--- src/rtl/core_bus_arb.sv ---
// core_bus_arb
//   Two-master (ibus, dbus) to one-slave Wishbone pipelined arbiter. Grants the
//   shared bus to one master at a time. dbus has priority, but a pending ibus
//   request wins once dbus has taken STARVE_LIMIT consecutive grants over it.
//   The arbiter counts accepted-but-unanswered transfers. It routes each
//   ack/err to the current owner and holds the grant until the owner has
//   dropped cyc and every outstanding transfer has been answered.
//
// Ports
//   clk, rst            clock, asynchronous active-low reset
//   i_*  (cyc/stb/we/adr/dat_w/sel in; dat_r/ack/err/stall out)  ibus master port
//   d_*  (same as i_*)                                             dbus master port
//   m_*  (cyc/stb/we/adr/dat_w/sel out; dat_r/ack/err/stall in)  shared slave bus
module core_bus_arb #(
  parameter int AW           = 32,
  parameter int DW           = 32,
  parameter int MAX_OUTST    = 4,
  parameter int STARVE_LIMIT = 4
) (
  input  logic            clk,
  input  logic            rst,
  // ibus
  input  logic            i_cyc,
  input  logic            i_stb,
  input  logic            i_we,
  input  logic [AW-1:0]   i_adr,
  input  logic [DW-1:0]   i_dat_w,
  input  logic [DW/8-1:0] i_sel,
  output logic [DW-1:0]   i_dat_r,
  output logic            i_ack,
  output logic            i_err,
  output logic            i_stall,
  // dbus
  input  logic            d_cyc,
  input  logic            d_stb,
  input  logic            d_we,
  input  logic [AW-1:0]   d_adr,
  input  logic [DW-1:0]   d_dat_w,
  input  logic [DW/8-1:0] d_sel,
  output logic [DW-1:0]   d_dat_r,
  output logic            d_ack,
  output logic            d_err,
  output logic            d_stall,
  // shared bus
  output logic            m_cyc,
  output logic            m_stb,
  output logic            m_we,
  output logic [AW-1:0]   m_adr,
  output logic [DW-1:0]   m_dat_w,
  output logic [DW/8-1:0] m_sel,
  input  logic [DW-1:0]   m_dat_r,
  input  logic            m_ack,
  input  logic            m_err,
  input  logic            m_stall
);

  localparam int OCW = $clog2(MAX_OUTST + 1);
  localparam int SCW = $clog2(STARVE_LIMIT + 1);

  typedef enum logic [1:0] {
    IDLE  = 2'd0,
    GNT_I = 2'd1,
    GNT_D = 2'd2
  } state_t;

  state_t         r_state, w_next;
  logic [OCW-1:0] r_outst, w_outst_nxt;
  logic [SCW-1:0] r_starve, w_starve_nxt;

  logic w_own_cyc, w_own_stb;
  logic w_full, w_rsp_vld, w_ack, w_err, w_inc, w_dec;

  // Owner request mux; everything reads as zero while IDLE.
  always_comb begin
    w_own_cyc = 1'b0;
    w_own_stb = 1'b0;
    m_we      = 1'b0;
    m_adr     = '0;
    m_dat_w   = '0;
    m_sel     = '0;
    case (r_state)
      GNT_I: begin
        w_own_cyc = i_cyc;
        w_own_stb = i_stb;
        m_we      = i_we;
        m_adr     = i_adr;
        m_dat_w   = i_dat_w;
        m_sel     = i_sel;
      end
      GNT_D: begin
        w_own_cyc = d_cyc;
        w_own_stb = d_stb;
        m_we      = d_we;
        m_adr     = d_adr;
        m_dat_w   = d_dat_w;
        m_sel     = d_sel;
      end
      default: ;
    endcase
  end

  assign w_full = (r_outst == OCW'(MAX_OUTST));

  // m_cyc stays up for the whole grant, including the drain phase after the
  // owner drops cyc, so late acks still find an open cycle.
  assign m_cyc = (r_state != IDLE);
  assign m_stb = m_cyc & w_own_cyc & w_own_stb & ~w_full;

  // A response with nothing outstanding is stray and gets dropped.
  // err wins over ack when the slave raises both.
  assign w_rsp_vld = (r_outst != '0);
  assign w_err     = m_err & w_rsp_vld;
  assign w_ack     = m_ack & ~m_err & w_rsp_vld;

  always_comb begin
    i_ack   = 1'b0;
    i_err   = 1'b0;
    i_stall = 1'b1;
    i_dat_r = '0;
    d_ack   = 1'b0;
    d_err   = 1'b0;
    d_stall = 1'b1;
    d_dat_r = '0;
    if (r_state == GNT_I) begin
      i_ack   = w_ack;
      i_err   = w_err;
      i_stall = m_stall | w_full;
      i_dat_r = m_dat_r;
    end
    if (r_state == GNT_D) begin
      d_ack   = w_ack;
      d_err   = w_err;
      d_stall = m_stall | w_full;
      d_dat_r = m_dat_r;
    end
  end

  // Outstanding transfer count
  assign w_inc = m_stb & ~m_stall;
  assign w_dec = (m_ack | m_err) & w_rsp_vld;

  always_comb begin
    case ({w_inc, w_dec})
      2'b10:   w_outst_nxt = r_outst + 1'b1;
      2'b01:   w_outst_nxt = r_outst - 1'b1;
      default: w_outst_nxt = r_outst;
    endcase
  end

  // Arbitration
  always_comb begin
    w_next       = r_state;
    w_starve_nxt = r_starve;
    case (r_state)
      IDLE: begin
        if (d_cyc && !(i_cyc && (r_starve >= SCW'(STARVE_LIMIT)))) begin
          w_next = GNT_D;
          // This branch with i_cyc set is only reachable below the limit,
          // so the increment saturates without an explicit clamp.
          if (i_cyc)
            w_starve_nxt = r_starve + 1'b1;
        end else if (i_cyc) begin
          w_next       = GNT_I;
          w_starve_nxt = '0;
        end
      end
      GNT_I, GNT_D: begin
        if (!w_own_cyc && (r_outst == '0))
          w_next = IDLE;
      end
      default: w_next = IDLE;
    endcase
  end

  always_ff @(posedge clk or negedge rst) begin
    if (!rst) begin
      r_state  <= IDLE;
      r_outst  <= '0;
      r_starve <= '0;
    end else begin
      r_state  <= w_next;
      r_outst  <= w_outst_nxt;
      r_starve <= w_starve_nxt;
    end
  end

endmodule

--- config.mk ---
export PLATFORM = asap7
export DESIGN_NAME = core_bus_arb
export DESIGN_NICKNAME = d
export VERILOG_FILES = /design/src/rtl/core_bus_arb.sv
export SDC_FILE = /design/constraint.sdc
export NUM_CORES = 1
export LEC_CHECK = 0
export BUFFER_PORTS_ARGS = -buffer_cell BUFx2_ASAP7_75t_R
export CORE_ASPECT_RATIO = 0.6
export CORE_UTILIZATION = 33
export CORNER = TC
export CTS_BUF_LIST = BUFx8_ASAP7_75t_R BUFx16f_ASAP7_75t_R
export CTS_CLUSTER_DIAMETER = 30
export CTS_CLUSTER_SIZE = 10
export DETAILED_ROUTE_END_ITERATION = 10
export PLACE_DENSITY = 0.95
export SETUP_SLACK_MARGIN = 50.0
export SLEW_MARGIN = 0
export SYNTH_ARGS = -nofsm -noshare
export SYNTH_HDL_FRONTEND = slang
export SYNTH_SLANG_ARGS = --single-unit
--- constraint.sdc ---
# times in ps, capacitances in fF
create_clock -name clk -period 720 [get_ports clk]
set_input_delay 36 -clock clk [delete_from_list [all_inputs] [get_ports clk]]
set_output_delay 36 -clock clk [all_outputs]
set_load 5 [all_outputs]
==> results of run 1 <==
==> per-layer routing <==
layer  part of all wire (%)  routed length [um]  global-route usage, %
M2                       28                 396                   26.9
M3                       39                 559                   23.3
M4                       17                 246                   8.10
M5                       16                 231                   12.2
M6                        0                   0                      0
M7                        0                   0                      0
==> registers in the layout, summed over array words and instances, names as in the netlist <==
| name | flops |
|---|---|
| r_state | 2 |
| r_starve | 3 |
| r_outst | 3 |
==> power by group through the flow <==
stage / clock, mW / combinational [mW] / sequential, mW
after floorplan: 0 / 0.229 / 0.0302
after global placement: 0 / 0.315 / 0.0307
after detailed placement: 0 / 0.318 / 0.0312
after CTS: 0.0187 / 0.319 / 0.0310
after global routing: 0.0192 / 0.328 / 0.0317
final: 0.0186 / 0.319 / 0.0310
==> final cells by class <==
cell class / instances / area, um2 / share of cell area, %
clock buffers: 3 / 0.525 / 1.08
inverters: 8 / 0.394 / 0.809
multi-input cells: 177 / 19.3 / 39.8
flip-flops and latches: 8 / 3.03 / 6.24
well taps: 48 / 1.40 / 2.88
tie cells: 8 / 0.350 / 0.719
repair buffers: 323 / 23.6 / 48.5
==> layout by cell type, fill, tap and decap left out, types with 4 or more instances in the layout <==
cell type	n
BUFx2	320
AO22x1	69
AND3x1	67
OA21x2	10
DFFASRHQNx1	8
TIEHIx1	8
INVx1	7
NAND2x1	7
AND4x1	4
==> logic make-up after synthesis <==
group	synth area share, %
flops	12.2
other cells	0.176
compound gates	44.0
simple gates	31.0
xor+xnor	2.69
buf+inv	9.90
==> worst register-to-register path: stages (launching register included) <==
cell and delay, ps:
DFFASRHQNx1 53, BUFx3 49, INVx1 22, BUFx3 49, AND4x1 64, OA211x2 32
AO21x1 20, XNOR2x1 23
==> worst max-delay path by stage <==
stage,startpoint,end,slack (ps),cells after the start
5_1_grt,r_state[0],m_adr[25],240,4
2_1_floorplan,r_outst[1],r_outst[1],477,5
3_3_place_gp,r_state[0],m_dat_w[8],320,4
4_1_cts,r_state[0],m_dat_w[8],266,4
6_report,r_state[0],m_adr[23],240,4
3_5_place_dp,r_state[0],m_dat_w[2],312,4
==> results.py, run 1 <==
metrics = {
    "final_layout": {
        "diodes": 0,
        "fin_util_pct": 67.1,
        "layout.nets": 708,
        "num-fill-cells": 390,
        "drive_gt1_share_pct": 65.3,
        "syn_to_final_growth_pct": 95.4,
        "final_cells": 575,
        "fin_area_um2": 48.6,
    },
    "pwr": {
        "powerDensity_mw_per_mm2": 7590,
        "p_int_mw": 0.157,
        "p_total_mw": 0.369,
        "p_switching_mw": 0.212,
        "leakagePower_nw": 40.2,
        "peakVddDrop_uv": 3220,
        "combPwrFrac_pct": 86.5,
        "seqPwrFrac_pct": 8.4,
        "clock_power_share_pct": 5.1,
        "swShare_pct": 57.5,
    },
    "setup_path": {
        "rrSetupSlack_ps": 387,
        "r2r-start": "r_state[1]",
        "crit_type": "flip-flop to output pin",
        "critPathTopFamily": "buffers and inverters",
        "start_kind": "flip-flop",
        "cp.buffers_inverters": 2,
        "critPathCaptureType": "output pin",
        "critPathMaxStageDelay_ps": 108,
        "cp_slowest_cell": "AND2x2",
        "cp.arrival_ps": 444,
        "cp_cell_sequence": "INVx1 > AND2x2 > AO22x1 > BUFx2",
        "reg2reg_depth": 7,
        "r2r-end": "r_outst[1]",
        "cp_max_fo": 72,
        "required_ps": 684,
    },
    "grt": {
        "grt_max_degree": 73,
        "grt_pass1_vias": 3713,
        "grtUsageTotal_pct": 14.1,
        "grt_pass1_wl_mm": 2.07,
        "gr-total-overflow": 0,
    },
    "synth": {
        "ys_top_cells_by_count": "69 x AO22x1, 67 x AND3x1, 26 x BUFx2",
        "yosysMostFrequentCell": "AO22x1",
        "async_flop_share_pct": 100,
        "synth_area_um2": 24.9,
        "yosysTopAreaCell": "AO22x1",
        "syn_area_per_cell_um2": 0.112,
        "synth_top_area_share_pct": 36.4,
        "yosys_warnings": 1,
        "synth_cell_types": 22,
        "synth_area_leaders": "AO22x1 36%, AND3x1 24%, DFFASRHQNx1 12%, BUFx2 7.6%, OA21x2 4.1%",
        "syn_inst": 222,
        "yosysSeqAreaShare_pct": 12.2,
        "synthFlopType": "DFFASRHQNx1",
        "synth_seq_cells": 8,
    },
    "timing": {
        "final_max_slew_viol_count": 0,
        "setup_ws_ps": 240,
        "fin_crit_sh_pct": 66.7,
        "relSlewSlack_pct": 27.4,
        "whs_ps": 7.80,
        "worst_pin_slew_ps": 232,
        "timing.fmax_mhz": 2080,
        "fin_crit_ps": 480,
        "rsz0062_at_grt": "no",
        "setup_viol": 0,
        "hold_viol_final": 0,
        "skew_ps": 0.864,
        "tns_ps": 0,
    },
    "clock_network": {
        "h-tree-depth": 1,
        "clock-sinks": 8,
        "cts_tree": "built",
        "path_clk_slew_ps": 10,
        "ctsResizeCount": 0,
        "clock-root-buffer": "BUFx8",
        "clock_latency_ps": 41,
        "clk_path_buf_depth": 2,
        "holdBufCountCts": 1,
        "cts_made_buffers": 3,
        "postCtsSetupBuffers": 0,
    },
    "placement": {
        "port_buffers": 319,
        "dp_hpwl_mm": 1.22,
        "place_congestion": 0.750,
        "dp_cells": 571,
        "placed_cell_area_um2": 48.0,
        "dp_slack_ps": 312,
    },
    "detailed_routing": {
        "drt-vias-per-instance": 7.32,
        "drc": 0,
        "dr.pass1.iters": 2,
        "ant_nets": 0,
        "vias": 4211,
        "post_drt_wl_per_cell_um": 2.49,
        "drtIter0Drc": 91,
        "routed_wl_mm": 1.43,
    },
    "run": {
        "cap_viol_max_count": 0,
    },
    "status": {
        "outcome": "finished clean",
    },
    "die": {
        "core_area_um2": 72.4,
        "dieArea_um2": 115,
        "die_h_um": 8.73,
        "num_rows": 24,
        "start_util_pct": 34.4,
        "die_w_um": 13.2,
        "num_io_pins": 320,
    },
    "hold_path": {
        "hold_path.class": "input pin to asynchronous set/reset pin",
    },
}
No activity file was read; power rests on OpenSTA's default activity.
==> run 2, diff against run 1 <==
- CORE_UTILIZATION: 33 -> 31
- PLACE_DENSITY: 0.95 -> 0.9
- clock period: 720 -> 460 ps (I/O delays scaled with it)
==> results.py, run 2 (same netlist as run 1, synthesis figures left out) <==
metrics = {
    "final_layout": {
        "fin_area_um2": 48.9,
        "fin_util_pct": 62.9,
        "drive_gt1_share_pct": 65.4,
        "layout_commonest_cell": "BUFx2",
        "final_cell_mix": "321 x BUFx2, 69 x AO22x1, 67 x AND3x1",
        "reg_top3": "r_outst (3), r_starve (3), r_state (2)",
        "layout.nets": 710,
        "syn_to_final_growth_pct": 96.3,
        "diodes": 0,
    },
    "clock_network": {
        "h-tree-depth": 1,
        "clock-root-buffer": "BUFx8",
        "clk_path_buf_depth": 2,
        "cts_tree": "built",
        "path_clk_slew_ps": 10,
        "cts_made_buffers": 3,
        "clock-sinks": 8,
        "clock_latency_ps": 41,
        "ctsResizeCount": 0,
    },
    "timing": {
        "whs_ps": 10.3,
        "skew_ps": 0.859,
        "setup_ws_ps": 76.5,
        "timing.fmax_mhz": 2610,
        "setup_viol": 0,
        "rsz0062_at_grt": "no",
        "fin_crit_ps": 384,
        "hold_viol_final": 0,
        "final_max_slew_viol_count": 0,
        "tns_ps": 0,
        "worst_pin_slew_ps": 213,
        "relSlewSlack_pct": 33.3,
        "fin_crit_sh_pct": 83.4,
    },
    "setup_path": {
        "critPathCaptureType": "output pin",
        "r2r-end": "r_outst[1]",
        "cp_cell_sequence": "BUFx3 > AND2x2 > AO22x1 > BUFx2",
        "r2r-start": "r_state[0]",
        "endpoint": "m_dat_w[2]",
        "critPathTopFamily": "simple AND/OR/NAND/NOR gates",
        "required_ps": 437,
        "startpoint": "r_state[0]",
        "cp.buffers_inverters": 2,
        "crit_type": "flip-flop to output pin",
        "cp.arrival_ps": 361,
        "critPathMaxStageDelay_ps": 98,
        "rrSetupSlack_ps": 190,
        "reg2reg_depth": 6,
        "cp_slowest_cell": "AND2x2",
        "cp.depth": 4,
        "cp_max_fo": 72,
        "start_kind": "flip-flop",
    },
    "pwr": {
        "p_int_mw": 0.246,
        "seqPwrFrac_pct": 8.7,
        "leakagePower_nw": 40.5,
        "swShare_pct": 57.5,
        "combPwrFrac_pct": 86.1,
        "clock_power_share_pct": 5.1,
        "peakVddDrop_uv": 2570,
        "powerDensity_mw_per_mm2": 11800,
        "p_switching_mw": 0.332,
    },
    "die": {
        "die_w_um": 13.6,
        "dieArea_um2": 121,
        "die_h_um": 8.94,
        "num_rows": 25,
        "start_util_pct": 32.1,
        "num_io_pins": 320,
        "core_area_um2": 77.6,
    },
    "detailed_routing": {
        "drtIter0Drc": 60,
        "routed_wl_mm": 1.44,
        "ant_nets": 0,
        "drt-vias-per-instance": 7.08,
        "dr.pass1.iters": 3,
        "drc": 0,
        "post_drt_wl_per_cell_um": 2.49,
        "vias": 4097,
    },
    "placement": {
        "place_congestion": 0.715,
        "placed_cell_area_um2": 48.2,
        "dp_slack_ps": 135,
        "dp_hpwl_mm": 1.23,
        "port_buffers": 319,
    },
    "run": {
        "cap_viol_max_count": 0,
    },
    "grt": {
        "gr-total-overflow": 0,
        "grtUsageTotal_pct": 13.2,
        "grt_max_degree": 73,
        "grt_pass1_wl_mm": 2.00,
        "grt_pass1_vias": 3846,
    },
    "hold_path": {
        "hold_path.class": "input pin to asynchronous set/reset pin",
    },
    "status": {
        "outcome": "finished clean",
    },
}
run 2: cell types whose count changed in the layout (fill, tap and decap cells not counted):
| cell | previous run | this run |
|---|---|---|
| BUFx2 | 320 | 321 |
| BUFx3 | 3 | 4 |
run 2: routing by layer:
layer / global-route usage (%) / wire length (um) / vias to the layer above
M7: 0 / 0 / -
M6: 0 / 0 / 0
M5: 9.79 / 222 / 0
M4: 6.89 / 229 / 250
M3: 24.2 / 590 / 515
M2: 24.7 / 397 / 1862
M1: - / - / 1470
run 2: final cells by class:
cell class	count	area [um2]
Tie cell	8	0.350
Fill cell	438	28.8
Timing Repair Buffer	325	23.8
Multi-Input combinational cell	177	19.3
Tap cell	50	1.46
Inverter	8	0.394
Sequential cell	8	3.03
Clock buffer	3	0.525
run 2: worst min-delay path by stage:
stage                     cells past startpoint          to  from
after floorplan                               0  r_outst[0]   rst
after global placement                        1  r_outst[2]   rst
after detailed placement                      1  r_outst[2]   rst
after CTS                                     3  r_outst[2]   rst
after global routing                          3  r_outst[2]   rst
final                                         3  r_outst[2]   rst
run 2: power by group through the flow:
stage               sequential [mW]  clock [mW]  combinational (mW)
floorplan                    0.0473           0               0.358
global placement             0.0503           0               0.493
detailed placement           0.0510           0               0.497
CTS                          0.0507      0.0297               0.498
global route                 0.0518      0.0306               0.512
finish                       0.0506      0.0296               0.498
run 2: worst reg2reg max path, delay by kind of cell (launching register included):
family	cells	stage delay, ps
buffers and inverters	2	63
AOI/OAI and AO/OA	2	51
xor gates and xnor gates	1	22
and+or+nand+nor	1	55
DFF	1	59
run 2: stage by stage:
| stage | power (mW) | std cells |
|---|---|---|
| final | 0.578 | 579 |
| after global routing | 0.595 | 579 |
| after global placement | 0.544 | 574 |
| after detailed placement | 0.548 | 574 |
| after floorplan | 0.406 | 229 |
| after CTS | 0.579 | 579 |
run 2: repair_timing:
action	CTS	global route
hold endpoints to repair	8	0
setup buffers	0	0
hold buffers	2	0
==> run 3, diff against run 2 <==
- CORE_UTILIZATION: 31 -> 28
- PLACE_DENSITY: 0.9 -> 0.87
- clock period: 460 -> 330 ps (I/O delays scaled with it)
==> results.py, run 3 (same netlist as run 1, synthesis figures left out) <==
metrics = {
    "status": {
        "outcome": "finished clean",
    },
    "detailed_routing": {
        "vias": 4145,
        "dr.pass1.iters": 4,
        "drt-vias-per-instance": 7.01,
        "wl_m3_um": 621,
        "post_drt_wl_per_cell_um": 2.60,
        "route.m4.wl_um": 259,
        "drtIter0Drc": 232,
        "routed_wl_mm": 1.53,
        "routedLengthm2_um": 438,
        "topRoutingLayerUsed": "M5",
        "ant_nets": 0,
        "drc": 0,
    },
    "pwr": {
        "seqPwrFrac_pct": 7.9,
        "peakVddDrop_uv": 3740,
        "p_switching_mw": 0.479,
        "p_total_mw": 0.869,
        "leakagePower_nw": 45.4,
        "clock_power_share_pct": 4.7,
        "powerDensity_mw_per_mm2": 17000,
        "swShare_pct": 55.2,
        "combPwrFrac_pct": 87.4,
        "p_int_mw": 0.389,
    },
    "placement": {
        "dp_hpwl_mm": 1.30,
        "port_buffers": 319,
        "dp_cells": 579,
        "place_congestion": 0.663,
    },
    "run": {
        "cap_viol_max_count": 0,
    },
    "die": {
        "num_io_pins": 320,
        "start_util_pct": 29.3,
        "core_area_um2": 84.9,
        "die_h_um": 9.30,
        "num_rows": 26,
        "dieArea_um2": 132,
        "die_w_um": 14.2,
    },
    "final_layout": {
        "num-fill-cells": 492,
        "syn_to_final_growth_pct": 105,
        "diodes": 0,
        "drive_gt1_share_pct": 72.0,
        "layout_commonest_cell": "BUFx2",
        "layout.nets": 720,
        "final_cells": 591,
        "reg_top3": "r_outst (3), r_starve (3), r_state (2)",
        "final_cell_mix": "306 x BUFx2, 67 x AND3x1, 38 x AO22x1",
    },
    "grt": {
        "grt_pass1_vias": 3685,
        "grt_pass1_wl_mm": 2.08,
        "gr-total-overflow": 0,
        "grt_max_degree": 73,
        "grtUsageTotal_pct": 12.7,
    },
    "timing": {
        "timing.fmax_mhz": 3600,
        "fin_crit_ps": 278,
        "skew_ps": 1.01,
        "final_max_slew_viol_count": 0,
        "fin_crit_sh_pct": 84.2,
        "worst_pin_slew_ps": 87.7,
        "setup_viol": 0,
        "rsz0062_at_grt": "yes",
        "relSlewSlack_pct": 72.6,
        "tns_ps": 0,
        "hold_viol_final": 0,
    },
    "setup_path": {
        "rrSetupSlack_ps": 72,
        "start_kind": "flip-flop",
        "critPathCaptureType": "output pin",
        "r2r-end": "r_outst[1]",
        "cp.arrival_ps": 261,
        "crit_type": "flip-flop to output pin",
        "cp_max_fo": 4,
        "r2r-start": "r_state[1]",
        "reg2reg_depth": 7,
        "required_ps": 314,
    },
    "clock_network": {
        "cts_made_buffers": 3,
        "clock-root-buffer": "BUFx8",
        "clk_path_buf_depth": 2,
        "cts_tree": "built",
        "clock_latency_ps": 41,
        "h-tree-depth": 1,
        "clock-sinks": 8,
        "path_clk_slew_ps": 10,
    },
    "hold_path": {
        "hold_path.class": "input pin to asynchronous set/reset pin",
    },
}
==> run 3: changes by cell type in the layout (fill, tap and decap cells not counted), moves of 2 or more <==
cell | previous run | this run
BUFx4f | 0 | 3
BUFx3 | 4 | 22
BUFx6f | 0 | 2
BUFx2 | 321 | 306
AO22x2 | 0 | 31
AO22x1 | 69 | 38
==> run 3: per-stage QoR <==
step | area [um2] | hold WS [ps] | setup WS (ps) | utilization (%)
2_1_floorplan | 25.2 | -4.66 | 86.8 | -
3_3_place_gp | 48.6 | 16.4 | 63.6 | 57.2
3_5_place_dp | 48.6 | 16.3 | 59.0 | 57.2
4_1_cts | 49.9 | 3.66 | 48.8 | 58.7
5_1_grt | 51.1 | 4.37 | 42.3 | 60.1
6_report | 51.1 | 3.38 | 52.1 | 60.1
==> run 3: worst max-delay path by stage <==
stage,start,end,depth (start not counted)
after floorplan,r_outst[1],r_outst[1],5
after global placement,r_state[0],m_dat_w[10],5
after CTS,r_state[1],m_dat_w[12],5
after detailed placement,r_state[0],m_dat_w[16],5
after global routing,r_state[1],m_stb,6
final,r_state[1],m_stb,6
==> run 3: worst max-delay path, cell delays in order, from the launching register on <==
cell,delay (ps)
DFFASRHQNx1,71
INVx2,17
BUFx3,22
BUFx3,18
AND4x1,37
OA21x2,28
BUFx2,27
==> run 3: power groups by stage <==
stage | combinational (mW) | sequential, mW | clock (mW)
4_1_cts | 0.714 | 0.0692 | 0.0413
3_3_place_gp | 0.690 | 0.0699 | 0
2_1_floorplan | 0.499 | 0.0660 | 0
5_1_grt | 0.779 | 0.0703 | 0.0432
6_report | 0.759 | 0.0690 | 0.0408
3_5_place_dp | 0.696 | 0.0707 | 0
==> run 3: per-layer routing <==
layer  vias up  track usage (%)
M4         241             7.17
M5           0             9.56
M3         502             22.2
M6           0                0
M7           -                0
M2        1913             24.3
M1        1489                -
==> run 3: area by class of cell <==
type	count	area, um2	share of cell area (%)
clock buffer	3	0.525	1.03
inverter	8	0.408	0.800
multi-input combinational	177	19.9	38.9
sequential	8	3.03	5.94
tap	52	1.52	2.97
tie	8	0.350	0.685
timing repair buffer	335	25.4	49.7
==> run 3: timing repair <==
item / CTS / global route
gates resized for setup: 9 / 50
gates cloned: 0 / 1
pin swaps: 2 / 28
hold buffers: 2 / 0
setup endpoints to repair: 128 / 82
hold endpoints to repair: 8 / 0
setup buffers: 5 / 1
